--- src/rtl/lc4_ooo_pkg.sv ---
// Shared sizing for the LC4 out-of-order rename path: architectural and
// physical register counts, free-list depth and the physical tag type.
package lc4_ooo_pkg;

    localparam int N_ARCH   = 8;
    localparam int TAG_W    = 4;
    localparam int N_PHYS   = 1 << TAG_W;
    localparam int FL_DEPTH = N_PHYS - N_ARCH;
    // A depth of 1 still needs a one-bit pointer register.
    localparam int FL_PTR_W = (FL_DEPTH > 1) ? $clog2(FL_DEPTH) : 1;

    typedef logic [TAG_W-1:0] tag_t;

endpackage

--- src/rtl/lc4_fl_ptr.sv ---
// Modulo-DEPTH circular-buffer pointer. Load takes priority over increment;
// the wrap is explicit so DEPTH need not be a power of two.
module lc4_fl_ptr
    import lc4_ooo_pkg::*;
#(
    parameter int DEPTH = FL_DEPTH,
    parameter int PTR_W = FL_PTR_W
) (
    input  logic             clk,
    input  logic             rst,
    input  logic             gwe,
    input  logic             inc,
    input  logic             load,
    input  logic [PTR_W-1:0] load_val,
    output logic [PTR_W-1:0] ptr
);

    localparam logic [PTR_W-1:0] LAST = PTR_W'(DEPTH - 1);

    always_ff @(posedge clk) begin
        if (gwe) begin
            if (!rst) begin
                ptr <= '0;
            end else if (load) begin
                ptr <= load_val;
            end else if (inc) begin
                ptr <= (ptr == LAST) ? '0 : ptr + PTR_W'(1);
            end
        end
    end

endmodule

--- src/rtl/lc4_free_list.sv ---
// Physical-register free list: circular buffer with a speculative allocation
// head and a retire head; flush rewinds the speculative head in one cycle.
module lc4_free_list
    import lc4_ooo_pkg::*;
#(
    parameter int n = N_ARCH,
    parameter int w = TAG_W
) (
    input  logic         clk,
    input  logic         rst,
    input  logic         gwe,
    input  logic         alloc_req,
    output logic         alloc_valid,
    output logic [w-1:0] alloc_tag,
    input  logic         commit,
    input  logic [w-1:0] commit_tag,
    input  logic         flush,
    output logic [w:0]   free_count,
    output logic         err
);

    localparam int DEPTH = (1 << w) - n;
    localparam int PTR_W = (DEPTH > 1) ? $clog2(DEPTH) : 1;
    localparam logic [w:0] DEPTH_C = (w + 1)'(DEPTH);

    function automatic logic [PTR_W-1:0] wrap_inc(input logic [PTR_W-1:0] p);
        return (p == PTR_W'(DEPTH - 1)) ? '0 : p + PTR_W'(1);
    endfunction

    logic [w-1:0]     mem [DEPTH];
    logic [PTR_W-1:0] spec_head;
    logic [PTR_W-1:0] ret_head;
    logic [PTR_W-1:0] ret_upd;
    logic [w:0]       inflight;
    logic             do_alloc;
    logic             do_commit;
    logic             bad_alloc;
    logic             bad_commit;

    assign alloc_valid = (inflight != DEPTH_C);
    assign alloc_tag   = mem[spec_head];
    assign free_count  = DEPTH_C - inflight;

    // A flush squashes any allocation in the same cycle without flagging it.
    assign do_alloc   = alloc_req & alloc_valid & ~flush;
    assign bad_alloc  = alloc_req & ~alloc_valid & ~flush;
    assign do_commit  = commit & (inflight != '0);
    assign bad_commit = commit & (inflight == '0);

    // Flush rewinds to the retire head as it stands after this cycle's commit.
    assign ret_upd = do_commit ? wrap_inc(ret_head) : ret_head;

    lc4_fl_ptr #(
        .DEPTH    (DEPTH),
        .PTR_W    (PTR_W)
    ) u_spec (
        .clk      (clk),
        .rst      (rst),
        .gwe      (gwe),
        .inc      (do_alloc),
        .load     (flush),
        .load_val (ret_upd),
        .ptr      (spec_head)
    );

    lc4_fl_ptr #(
        .DEPTH    (DEPTH),
        .PTR_W    (PTR_W)
    ) u_ret (
        .clk      (clk),
        .rst      (rst),
        .gwe      (gwe),
        .inc      (do_commit),
        .load     (1'b0),
        .load_val ('0),
        .ptr      (ret_head)
    );

    always_ff @(posedge clk) begin
        if (gwe) begin
            if (!rst) begin
                inflight <= '0;
                err      <= 1'b0;
            end else begin
                if (flush) begin
                    inflight <= '0;
                end else if (do_alloc && !do_commit) begin
                    inflight <= inflight + (w + 1)'(1);
                end else if (do_commit && !do_alloc) begin
                    inflight <= inflight - (w + 1)'(1);
                end
                if (bad_alloc || bad_commit) begin
                    err <= 1'b1;
                end
            end
        end
    end

    // The retire slot always belongs to an in-flight entry, so writing it
    // never clobbers a tag that is still free.
    always_ff @(posedge clk) begin
        if (gwe) begin
            if (!rst) begin
                for (int i = 0; i < DEPTH; i++) begin
                    mem[i] <= w'(n + i);
                end
            end else if (do_commit) begin
                mem[ret_head] <= commit_tag;
            end
        end
    end

endmodule
--- config.mk ---
export PLATFORM = asap7
export DESIGN_NAME = lc4_free_list
export DESIGN_NICKNAME = d
export VERILOG_FILES = /design/src/rtl/lc4_ooo_pkg.sv /design/src/rtl/lc4_fl_ptr.sv /design/src/rtl/lc4_free_list.sv
export SDC_FILE = /design/constraint.sdc
export NUM_CORES = 1
export LEC_CHECK = 0
export BUFFER_PORTS_ARGS = -buffer_cell BUFx2_ASAP7_75t_R
export CELL_PAD_IN_SITES_DETAIL_PLACEMENT = 1
export CELL_PAD_IN_SITES_GLOBAL_PLACEMENT = 1
export CORE_UTILIZATION = 45
export CORNER = WC
export CTS_BUF_LIST = BUFx4_ASAP7_75t_R BUFx8_ASAP7_75t_R
export DETAILED_ROUTE_END_ITERATION = 10
export GPL_TIMING_DRIVEN = 1
export HOLD_SLACK_MARGIN = 5.0
export PLACE_DENSITY = 0.87
export SYNTH_ARGS = -nofsm -noshare
export SYNTH_HDL_FRONTEND = slang
export SYNTH_SLANG_ARGS = --single-unit
--- constraint.sdc ---
# times in ps, capacitances in fF
create_clock -name clk -period 1517 [get_ports clk]
set_input_delay 227.55 -clock clk [delete_from_list [all_inputs] [get_ports clk]]
set_output_delay 227.55 -clock clk [all_outputs]
set_load 2 [all_outputs]
### Word-level counts from Yosys, hierarchy flattened

Memories as Yosys holds them, arrays and structs flattened. A register that Yosys moved wholly into a read port is not among the register bits.
Cells that the tools add are included.
Widths: inputs -> output; s select.

| operators by class | value |
|---|---|
| bitwise gates (word level) | 9 |
| add/subtract/negate cells | 5 |
| equal/unequal tests | 6 |
| mux-type cells | 20 |
| reductions and logical operators | 12 |

Operator list:

| operator | count |
|---|---|
| $mux 3 | 8 |
| $mux 5 | 2 |
| $mux 1 | 9 |
| $add 3x1->3 const B | 2 |
| $and 1x1->1 | 6 |
| $eq 3x3->1 const B | 2 |
| $reduce_and 2->1 | 3 |
| $add 5x1->5 const B | 1 |
| $logic_not 5->1 | 1 |
| $ne 5x4->1 const B | 1 |
| $reduce_bool 5->1 | 1 |
| $sub 4x5->5 const A | 1 |
| $sub 5x1->5 const B | 1 |
| $mux 4 | 1 |
| $ne 4x1->1 const B | 1 |
| $reduce_or 4->1 | 1 |
| $ne 3x1->1 const B | 1 |
| $not 1->1 | 3 |
| $logic_and 1x1->1 | 2 |
| $logic_not 1->1 | 2 |
| $ne 2x1->1 const B | 1 |
| $reduce_or 2->1 | 1 |
| $logic_or 1x1->1 | 1 |

| word-level totals | value |
|---|---|
| memories kept | 1 |
| output and inout port bits | 11 |
| logic and storage cells | 57 |
| RAM bits | 32 |
| register bits | 12 |
| input port bits | 10 |

Memories:

| memory | words | bits a word | rd ports | clocked after memory_dff | wr ports | line | source |
|---|---|---|---|---|---|---|---|
| mem | 8 | 4 | 1 | 1 | 8 | lc4_free_list.sv:30 | `logic [w-1:0] mem [DEPTH];` |

### Logic depth before layout (Yosys ltp)

Gate-level depths: netlist of the first run.

| depth | value |
|---|---|
| depth in word-level cells | 8 |
| mapped depth | 11 |
| depth with buffers taken out | 10 |

### Cells and area by module

A second synthesis of the first run with hierarchy kept.

| unflattened totals | value |
|---|---|
| cells, all modules | 330 |
| area, all modules | 38.929 um^2 |

By module, submodules not included:

| module | times used | area an instance (um^2) | cells an instance | seq. area each (um^2) |
|---|---|---|---|---|
| lc4_free_list | 1 | 32.513 | 278 | 11.081 |
| lc4_fl_ptr | 2 | 3.208 | 26 | 0.875 |

### Worst setup path after synthesis of the first run

No wires, ideal clock.

| path | value |
|---|---|
| path kind | input -> register |
| start point | input port flush |
| end point | register inflight[4] |
| library setup time | 28.6 ps |
| stages on the path | 10 |
| required time | 1488.4 ps |
| path slack | 879.6 ps |
| arrival | 608.8 ps |
| path buffers | 1 |
| path through | BUFx3 AOI211x1 AND2x2 INVx1 FAx1 OR4x1 OR3x1 AO221x1 XOR2x1 OA21x2 |

| between the ends | value |
|---|---|
| word-level cells in the longest chain between the ends | 6 |
| elaborated cells on any way between the ends | 9 |
| classes of those cells | eq/ne: 1; mux: 1; bitwise: 2; reduce/logical: 5 |

Ends and longest elaborated chain:

| what | line | source |
|---|---|---|
| start, declared | lc4_free_list.sv:17 | `input logic flush,` |
| $not 1->1 | lc4_free_list.sv:45 | `assign do_alloc = alloc_req & alloc_valid & ~flush;` |
| $and 1x1->1 | lc4_free_list.sv:45 |  |
| $logic_not 1->1 | lc4_free_list.sv:89 | `end else if (do_commit && !do_alloc) begin` |
| $logic_and 1x1->1 | lc4_free_list.sv:89 |  |
| $ne 4x1->1 (no source line) | -- |  |
| $reduce_and 2->1 (no source line) | -- |  |
| end signal, assigned | lc4_free_list.sv:88 | `inflight <= inflight + (w + 1)'(1);` |
| end signal, assigned | lc4_free_list.sv:90 | `inflight <= inflight - (w + 1)'(1);` |
| end, declared | lc4_free_list.sv:34 | `logic [w:0] inflight;` |

Parallel ways exist; a longest one is shown, timed or not.
A chain may end at the register's enable or synchronous reset.

==> results of run 1 <==
where the power goes:
group          switching (mW)  leakage [nW]  internal, mW  total (mW)
Sequential            0.00510           139        0.0356      0.0408
Clock                 0.00924          13.3       0.00677      0.0160
Combinational          0.0170           363        0.0193      0.0367
Total                  0.0314           515        0.0616      0.0935
worst max-delay path, cell delays in order (launching register included):
cell	delay, ps
DFFHQNx1	189
INVx1	69
OA211x2	80
AO21x1	37
OA21x2	38
BUFx2	33
layer usage:
layer	GRT usage	vias up
M1	-	1094
M2	0.167	1517
M3	0.155	123
M4	0.0187	15
M5	0.0171	0
M6	0	0
M7	0	-
flip-flops by register name, indices dropped and copies added, names as in the netlist, named ones only:
name	cells
mem	32
u_spec.ptr	3
err	1
inflight	5
u_ret.ptr	3
cells by family (layout without fill, tap and decap cells):
group / count (synthesis) / count (layout) / synth area share
fa+ha+maj: 2 / 2 / 0.0106
flops: 47 / 47 / 0.355
compound gates: 101 / 101 / 0.286
xor+xnor: 8 / 8 / 0.0340
simple gates: 94 / 94 / 0.225
buf+inv: 60 / 74 / 0.0892
metrics by stage:
step / setup WS (ps) / instance area [sq um] / hold slack (ps) / instances
2_1_floorplan: 880 / 38.6 / 93.3 / 312
4_1_cts: 752 / 41.5 / 101 / 392
5_1_grt: 737 / 41.5 / 104 / 392
3_5_place_dp: 827 / 40.6 / 101 / 384
3_3_place_gp: 835 / 40.6 / 100 / 384
6_report: 758 / 41.5 / 99.9 / 392
layout make-up:
cell class	instances	area (sq um)
Sequential cell	47	13.7
Multi-Input combinational cell	205	21.4
Fill cell	589	40.3
Inverter	45	2.04
Timing Repair Buffer	21	1.53
Tap cell	66	1.92
Clock inverter	2	0.131
Clock buffer	6	0.685
placed cells by master (no fill, tap or decap), types with 2 or more instances in the layout:
master	Yosys	routed
AND2x2	10	10
AND3x1	15	15
AND3x2	2	2
AND4x1	3	3
AO21x1	18	18
AO21x2	4	4
AO221x1	4	4
AO22x1	6	6
AO32x1	4	4
AOI21x1	2	2
BUFx2	8	21
BUFx4	2	5
DFFHQNx1	47	47
FAx1	2	2
INVx1	43	43
INVx2	1	2
NAND2x1	19	19
NAND2x2	2	2
NAND3x1	3	3
NOR2x1	7	7
OA211x2	15	15
OA21x2	37	37
OAI21x1	9	9
OR3x1	30	30
OR4x1	2	2
XNOR2x2	5	5
path summary, 6_finish.rpt:
path          startpoint      endpoint  slack (ps)  cells past startpoint
min            mem[2][3]     mem[2][3]         100                      2
max reg2reg  inflight[1]   inflight[4]         874                     10
min reg2reg    mem[2][3]     mem[2][3]         100                      2
max             register  alloc_tag[2]         758                      5
==> impl_results.md, run 1 <==
- Outcome: completed
- CTS-repair resized insts: 0
- Initial Util: 0.472
- Setup_tns: 0 ps
- Post-Syn Instances: 312
- Site Rows: 33
- Worst setup SP type: register
- Cell Area, Synth: approximately 39 sq um
- Design Power: roughly 94 uW
- RSZ-0062 raised after global routing: false
- Clk buf depth: 2
- Vias in the first global route: 2611
- Setup Viol. Count Final: 0
- DR DRC count: 0
- Buffers added on ports: 20
- Via density: between 7 and 8
- Detailed Route WL: 744 um
- Lkg Pwr: roughly 520 nW
- Register area share after synthesis: 0.355
- Max Clock Freq: 1320 MHz
- Setup Skew: roughly 4.6 ps
- Yosys cell types: 35
- CTS buffer count: 5
- Clock transition at path regs: 39 ps
- Root Buffer: BUFx4
- Syn. warnings: 1
- Setup CP Type: reg -> out
- DP Wirelength: 573 um
- Via count: 2749
- Chip width: between 10 and 15 um
- Syn_area_per_cell: 0.124 sq um
- DR pass1 iterations: 4
- Grt ovf: 0
- Synth top cells by count: 47 x DFFHQNx1, 43 x INVx1, 37 x OA21x2, 30 x OR3x1, 19 x NAND2x1
- Fin crit period: around 760 ps
- Final RePlAce weighted congestion: 0.521
- Tightest Hold Check Type: reg -> reg
- Main synth FF type: DFFHQNx1
- First-pass GRT wire length: 1210 um
- M2 WL: 298 um
- Proportion of layout cells with a drive suffix above 1: 0.334
- Util after Layout: 0.507
- Final hold violation count: 0
- CP required: 1289 ps
- DR WL/cell: ~1.9 um
- Max-slew violation count: 0
- # diodes: 0
- Number of I/O pins: 21
- Top Metal Used: M5
- CP max FO: 21
- Area grow syn2layout: 7.44%
- Clock latency on the worst-skew pair: about 80 ps
- M3 wire length: approximately 380 um
- M4 wire len: 53 um
- Sink Count: 47
- Pwr/cell area: about 2300 nW/um^2
- Die area: about 130 sq um
- Post-CTS setup buffer count: 0
- H-tree depth: 2
- Die H: 11.3 um
- Largest net degree at the start of global routing: 25
- Most frequent cell after synthesis: DFFHQNx1
- Fin nets: 337
- Rel. slew slack: 0.186
- Asr flop ratio synth: 0
- Max VDD drop: 0.581 mV
- Largest cells by area after synthesis: DFFHQNx1 36%, OA21x2 9.8%, OR3x1 6.8%
- Top cell type's share of synthesized area: 0.355
- Max-Cap Viols: 0
- GRT Overall Usage: 0.0741
- CTS tree: done
- Largest area contributor in the netlist: DFFHQNx1
- First-iteration detailed-routing DRC count: 86
- #FFs+latches synth: 47
- Final period util: 0.501
- Post-route antenna net violation count: 0
- Syn Nets: about 320
- Worst-Margin Slew: about 260 ps
- Critical Path AT: 532 ps
- Core area: 81.8 sq um
- Number of hold buffers added after cts: 0
- Setup crit end kind: primary output
(Power assumes the default switching activity.)
==> run 2: changes to the inputs <==
==> constraint.sdc (replaced) <==
# times in ps, capacitances in fF
create_clock -name clk -period 780 [get_ports clk]
set_input_delay 117 -clock clk [delete_from_list [all_inputs] [get_ports clk]]
set_output_delay 117 -clock clk [all_outputs]
set_load 2 [all_outputs]
==> run 2 against run 1 <==
Clock power is 85% higher. Sequential share of layout area is 0.058 points higher. Critical endpoint unchanged. Via count hardly changed. Largest cell class unchanged. Flip-flop and latch count stayed put. Die area stayed put. Combinational power is 92% higher. Utilization is 0.089 points lower. Total power is 92% higher. Hold slack worse by 17 ps. Clock-buffer cell count is 1 lower. Non-clock buffer count stayed put. Critical path type unchanged. Final cell count stayed put.
==> impl_results.md, run 2 (synthesis results as in run 1) <==
- DR WL/cell: 1.94 um (+2.2%)
- Worst setup SP type: register
- Setup_tns: 0 ps (unchanged)
- Fin crit period: roughly 650 ps
- Worst-Margin Slew: 267 ps (+6.70 ps)
- Post-CTS setup buffer count: 0 (unchanged)
- Pwr/cell area: 4350 nW/um^2 (+93%)
- Setup Viol. Count Final: 0 (unchanged)
- Commonest non-fill, non-tap cell in the layout: DFFHQNx1
- Final hold violation count: 0 (unchanged)
- Critical Path AT: 538 ps (+6 ps)
- Critical Path Max Stage Delay: 192 ps (+3 ps)
- DP Wirelength: 580 um (+1.2%)
- Clock latency on the worst-skew pair: 84 ps (+2 ps)
- Max-Cap Viols: 0 (unchanged)
- Setup Skew: 5.40 ps (+0.849 ps)
- GRT Overall Usage: 0.0769 (+0.00276)
- Chip width: 11.3 um (unchanged)
- Max-slew violation count: 0 (unchanged)
- Setup CP Type: reg -> out
- Crit-path slowest cell: DFFHQNx1
- CTS buffer count: 5 (unchanged)
- Number of hold buffers added after cts: 0 (unchanged)
- Multi-input logic area: 21.4 sq um (unchanged)
- Rel. slew slack: 0.165 (-0.0209)
- M2 WL: 298 um (unchanged)
- Core area: 81.8 sq um (unchanged)
- Die H: 11.3 um (unchanged)
- Largest register FFs: 32 (unchanged)
- Via count: 2747 (-0.073%)
- Reg2Reg Depth: 10 (unchanged)
- Worst Slack Setup Final: 125 ps (-633 ps)
- Reg area: 13.7 sq um (unchanged)
- Most frequent cells in the layout: 47 x DFFHQNx1, 43 x INVx1, 37 x OA21x2
- Fin nets: 337 (unchanged)
- Sink Count: 47 (unchanged)
- Clock transition at path regs: 43 ps (+4 ps)
- Post-route antenna net violation count: 0 (unchanged)
- Root Buffer: BUFx4
- Final period util: 0.840
- Area grow syn2layout: 7.26%
- # diodes: 0 (unchanged)
- Setup crit end kind: primary output
- CTS tree: done
- CP required: 663 ps (-626 ps)
- Buffers added on ports: 20 (unchanged)
- Grt ovf: 0 (unchanged)
- FILL cells: 591 (+0.34%)
- DR pass1 iterations: 3 (-1)
- DR DRC count: 0 (unchanged)
- M4 wire len: 54 um (+1.9%)
- M3 wire length: 398 um (+5.6%)
- Max Clock Freq: 1530 MHz
- First-pass GRT wire length: 1250 um (+3.2%)
- Initial Util: 0.472 (unchanged)
- Biggest regs: mem x32, inflight x5
- Max VDD drop: 1.20 mV (+110%)
- Outcome: completed
- Final RePlAce weighted congestion: 0.538 (+3.4%)
- Pre-CTS WS: 139 ps (-688 ps)
- CP Depth: 5 (unchanged)
- CP max FO: 21 (unchanged)
- First-iteration detailed-routing DRC count: 70 (-19%)
- Proportion of layout cells with a drive suffix above 1: 0.334 (unchanged)
- Clk buf depth: 2 (unchanged)
- Die area: 127 sq um (unchanged)
- Site Rows: 33 (unchanged)
- Buf+Inv Stages, Crit Path: 2 (unchanged)
- Number of I/O pins: 21 (unchanged)
- Tightest Hold Check Type: in -> reg
- H-tree depth: 2 (unchanged)
- Via density: 7.01 (about the same)
- Lkg Pwr: 514 nW (-0.30%)
- Vias in the first global route: 2665 (+2.1%)
- Largest Register: mem
- RSZ-0062 raised after global routing: false
- Crit-path cells: INVx1 -> OA211x2 -> AO21x1 -> OA21x2 -> BUFx2
- CTS-repair resized insts: 0 (unchanged)
- CP top delay family: flip-flops
- Detailed Route WL: 760 um (+2.2%)
- Largest net degree at the start of global routing: 25 (unchanged)
- Hold Path Depth: 2 (unchanged)
==> run 2: worst paths after layout <==
check	start	slack [ps]	endpoint
min reg2reg	mem[2][1]	100	mem[2][1]
max	register	125	alloc_tag[2]
min	commit_tag[2]	83	mem[7][2]
max reg2reg	inflight[1]	134	inflight[4]
==> run 2: layer usage <==
metal / share of wire / track usage / up-vias
M5: 0.011 / 0.0134 / 0
M1: - / - / 1095
M2: 0.39 / 0.170 / 1520
M4: 0.071 / 0.0194 / 15
M3: 0.52 / 0.168 / 117
M6: 0 / 0 / 0
M7: 0 / 0 / -
==> run 2: metrics by stage <==
step	area (sq um)	cells	power [mW]	util	hold slack [ps]
after global placement	40.6	384	0.152	0.497	96.4
after CTS	41.4	392	0.181	0.506	81.5
after floorplan	38.6	312	0.143	-	93.3
final	41.4	392	0.180	0.506	82.6
after global routing	41.4	392	0.186	0.506	79.9
after detailed placement	40.6	384	0.153	0.497	101
==> run 2: cell type report <==
cell class	instances	area share
multi-input cells	205	0.518
flip-flops and latches	47	0.331
inverters	45	0.0493
well taps	66	0.0465
repair buffers	21	0.0370
clock buffers	5	0.0123
clock inverters	3	0.00564
==> run 2: where the power goes <==
group          leakage [nW]  internal [mW]  total (mW)  switching [mW]
Clock                  11.8         0.0105      0.0296          0.0191
Combinational           363         0.0375      0.0706          0.0327
Sequential              139         0.0691      0.0798          0.0106
Total                   514          0.117       0.180          0.0624
==> run 3: changes to the inputs <==
--- a/config.mk
+++ b/config.mk
@@ -5,6 +5,7 @@
 export SDC_FILE = /design/constraint.sdc
 export NUM_CORES = 1
 export LEC_CHECK = 0
+export ABC_AREA = 1
 export BUFFER_PORTS_ARGS = -buffer_cell BUFx2_ASAP7_75t_R
 export CELL_PAD_IN_SITES_DETAIL_PLACEMENT = 1
 export CELL_PAD_IN_SITES_GLOBAL_PLACEMENT = 1
@@ -14,7 +15,7 @@
 export DETAILED_ROUTE_END_ITERATION = 10
 export GPL_TIMING_DRIVEN = 1
 export HOLD_SLACK_MARGIN = 5.0
-export PLACE_DENSITY = 0.87
+export PLACE_DENSITY = 0.9
 export SYNTH_ARGS = -nofsm -noshare
 export SYNTH_HDL_FRONTEND = slang
 export SYNTH_SLANG_ARGS = --single-unit
==> constraint.sdc (replaced) <==
# times in ps, capacitances in fF
create_clock -name clk -period 530 [get_ports clk]
set_input_delay 79.5 -clock clk [delete_from_list [all_inputs] [get_ports clk]]
set_output_delay 79.5 -clock clk [all_outputs]
set_load 2 [all_outputs]
==> run 3 against run 2 <==
Utilization increased by 0.62 points. Register-to-register slack got worse by 110 ps. Critical path depth increased by 1. Wire length decreased by 1.8%. Global-route usage decreased by 0.41 points. Sequential power increased by 39%. Die area increased by 2.8%. Critical endpoint unchanged. Largest cell class unchanged.
==> impl_results.md, run 3 <==
- Reg area: 13.7 sq um (unchanged)
- DR DRC count: 0 (unchanged)
- Worst setup SP type: register
- Area grow syn2layout: 10.0%
- Setup CP Type: reg -> out
- Worst hold slack: 17.9 ps (-64.7 ps)
- DP Wirelength: 611 um (+5.4%)
- CP top delay family: buffers and inverters
- Crit-path cells: INVx1 -> AO21x1 -> AO21x1 -> AO21x1 -> OAI21x1 -> BUFx2
- First-iteration detailed-routing DRC count: 32 (-54%)
- CTS buffer count: 5 (unchanged)
- Chip width: 11.4 um (+1.4%)
- Post-route antenna net violation count: 0 (unchanged)
- Sink Count: 47 (unchanged)
- #FFs+latches synth: 47 (unchanged)
- Clk buf depth: 2 (unchanged)
- Placed cells: 405 (+5.5%)
- Final RePlAce weighted congestion: 0.549 (+2.1%)
- GRT Overall Usage: 0.0728 (-0.00411)
- Max-Cap Viols: 0 (unchanged)
- CP required: 451 ps (-213 ps)
- Reg-to-Reg Start: inflight[4]
- Root Buffer: BUFx4
- Syn. warnings: 1 (unchanged)
- Worst Slack Setup Final: 23.3 ps (-102 ps)
- Asr flop ratio synth: 0 (unchanged)
- Detailed Route WL: 746 um (-1.8%)
- Main synth FF type: DFFHQNx1
- Pwr/cell area: 6800 nW/um^2 (+56%)
- Commonest non-fill, non-tap cell in the layout: DFFHQNx1
- Die area: 130 sq um (+2.8%)
- FILL cells: 590 (-0.17%)
- Clock transition at path regs: 38 ps (-5 ps)
- Via density: 6.20 (-11%)
- Yosys cell types: 32 (-8.6%)
- Clock latency on the worst-skew pair: 82 ps (-2 ps)
- M4 wire len: 39 um (-28%)
- # diodes: 0 (unchanged)
- Fin nets: 359 (+6.5%)
- Largest cells by area after synthesis: DFFHQNx1 34%, OAI21x1 9.4%, AO21x1 7.9%
- M3 wire length: 399 um (+0.25%)
- CTS-repair resized insts: 0 (unchanged)
- Synth top cells by count: 47 x DFFHQNx1, 37 x INVx1, 36 x AO21x1, 32 x OAI21x1, 28 x NAND2x1
- Most used cell, CP: AO21x1
- Fin crit period: 507 ps
- Core area: 85.8 sq um (+4.8%)
- Vias in the first global route: 2580 (-3.2%)
- Max-slew violation count: 0 (unchanged)
- DR WL/cell: 1.80 um (-7.3%)
- Most frequent cells in the layout: 47 x DFFHQNx1, 37 x INVx1, 36 x AO21x1
- Tightest Hold Check Type: in -> reg
- Biggest regs: mem x32, inflight x5
- Number of I/O pins: 21 (unchanged)
- Max VDD drop: 1.92 mV (+59%)
- Setup Skew: 4.72 ps (-0.682 ps)
- Crit-path slowest cell: DFFHQNx1
- Outcome: completed
- Min-delay src: gwe
- Post-Syn Instances: 317 (+1.6%)
- Rel. slew slack: 0.485 (+0.320)
- Largest register FFs: 32 (unchanged)
- Max Clock Freq: 1970 MHz
- Hold Path Depth: 2 (unchanged)
- Via count: 2575 (-6.3%)
- CP Depth: 6 (+1)
- H-tree depth: 2 (unchanged)
- Final period util: 0.956
- Largest area contributor in the netlist: DFFHQNx1
- Site Rows: 34 (+3.0%)
- Syn_area_per_cell: 0.126 sq um (+1.8%)
- CTS tree: done
- First-pass GRT wire length: 1230 um (-1.8%)
- RSZ-0062 raised after global routing: false
- Critical Path Max Stage Delay: 93 ps (-99 ps)
- Design Power: 299 uW (+66%)
- Setup crit end kind: primary output
- Worst-Margin Slew: 165 ps (-102 ps)
- Final hold violation count: 0 (unchanged)
- Non-Filler Instances: 415 (+5.9%)
- Most frequent cell after synthesis: DFFHQNx1
- Pre-CTS WS: 17.6 ps (-121 ps)
- Grt ovf: 0 (unchanged)
- Lkg Pwr: 535 nW (+4.2%)
- Die H: 11.4 um (+1.4%)
- Largest Register: mem
- Critical Path AT: 427 ps (-111 ps)
- Initial Util: 0.465 (-0.00635)
- Buf+Inv Stages, Crit Path: 2 (unchanged)
- Setup Viol. Count Final: 0 (unchanged)
- Syn Nets: 329 (+1.5%)
- Cell Area, Synth: 39.9 sq um (+3.4%)
- Register area share after synthesis: 0.343 (-0.0118)
- Reg2Reg Depth: 12 (+2)
- M2 WL: 290 um (-2.7%)
- Multi-input logic area: 22.7 sq um (+5.8%)
- Top cell type's share of synthesized area: 0.343 (-0.0118)
- Top Metal Used: M5
- Largest net degree at the start of global routing: 17 (-32%)
- DR pass1 iterations: 3 (unchanged)
- Proportion of layout cells with a drive suffix above 1: 0.300 (-0.0346)
- Buffers added on ports: 20 (unchanged)
- CP max FO: 16 (-24%)
run 3: changes by cell type after synthesis, moves of 6 or more:
cell	before	now
AND3x1	15	8
XOR2x2	1	8
OR3x1	30	5
OA211x2	15	0
OA21x2	37	11
OAI21x1	9	32
AO21x1	18	36
AND2x4	0	6
NOR2x1	7	22
NAND2x1	19	28
INVx1	43	37
AOI21x1	2	17
run 3: repair_timing:
item                       CTS  global route
setup endpoints to repair    0             1
hold buffers                 0             0
setup buffers                0             3
run 3: power breakdown:
part / total [mW] / leakage, nW / switching (mW) / internal [mW]
Clock: 0.0422 / 11.0 / 0.0256 / 0.0167
Sequential: 0.111 / 139 / 0.0101 / 0.100
Combinational: 0.146 / 385 / 0.0776 / 0.0680
Total: 0.299 / 535 / 0.113 / 0.185
run 3: path summary, 6_finish.rpt:
path                                endpoint  slack [ps]
worst min-delay path            u_ret.ptr[2]          18
worst min register to register     mem[5][1]          75
worst max-delay path            alloc_tag[2]          23
worst max register to register   inflight[3]          25
run 3: cells by family (layout without fill, tap and decap cells):
family | Yosys count | count (layout) | synth area share
AO/OA/AOI/OAI | 106 | 106 | 0.283
AND/OR/NAND/NOR | 95 | 95 | 0.239
buffers and inverters | 58 | 88 | 0.0884
flip-flops | 47 | 47 | 0.343
XOR/XNOR | 9 | 9 | 0.0362
adder cells (fa/ha/maj) | 2 | 2 | 0.0102
run 3: worst register-to-register path: cells and delay by family, from the launching register on:
kind	cells	stage delay (ps)
buffers and inverters	3	59
flip-flops	1	105
AND/OR/NAND/NOR	3	90
AO/OA/AOI/OAI	3	84
XOR/XNOR	1	53
adder cells (fa/ha/maj)	2	96
run 3: stage by stage:
step / area, sq um / util / setup TNS, ps
final: 43.9 / 0.512 / 0
after global routing: 43.9 / 0.512 / 0
after CTS: 43.6 / 0.509 / 0
after detailed placement: 42.9 / 0.501 / 0
after global placement: 42.9 / 0.501 / 0
after floorplan: 39.9 / - / -14.3
run 3: area by class of cell:
cell class,instances,share of cell area
clock buffers,6,0.0139
clock inverters,1,0.00166
inverters,45,0.0495
multi-input cells,212,0.516
flip-flops and latches,47,0.312
well taps,68,0.0452
repair buffers,36,0.0614
run 3: layer usage:
| metal | up-vias | track usage |
|---|---|---|
| M1 | 1078 | - |
| M2 | 1392 | 0.154 |
| M3 | 87 | 0.158 |
| M4 | 18 | 0.0192 |
| M5 | 0 | 0.0193 |
| M6 | 0 | 0 |
| M7 | - | 0 |
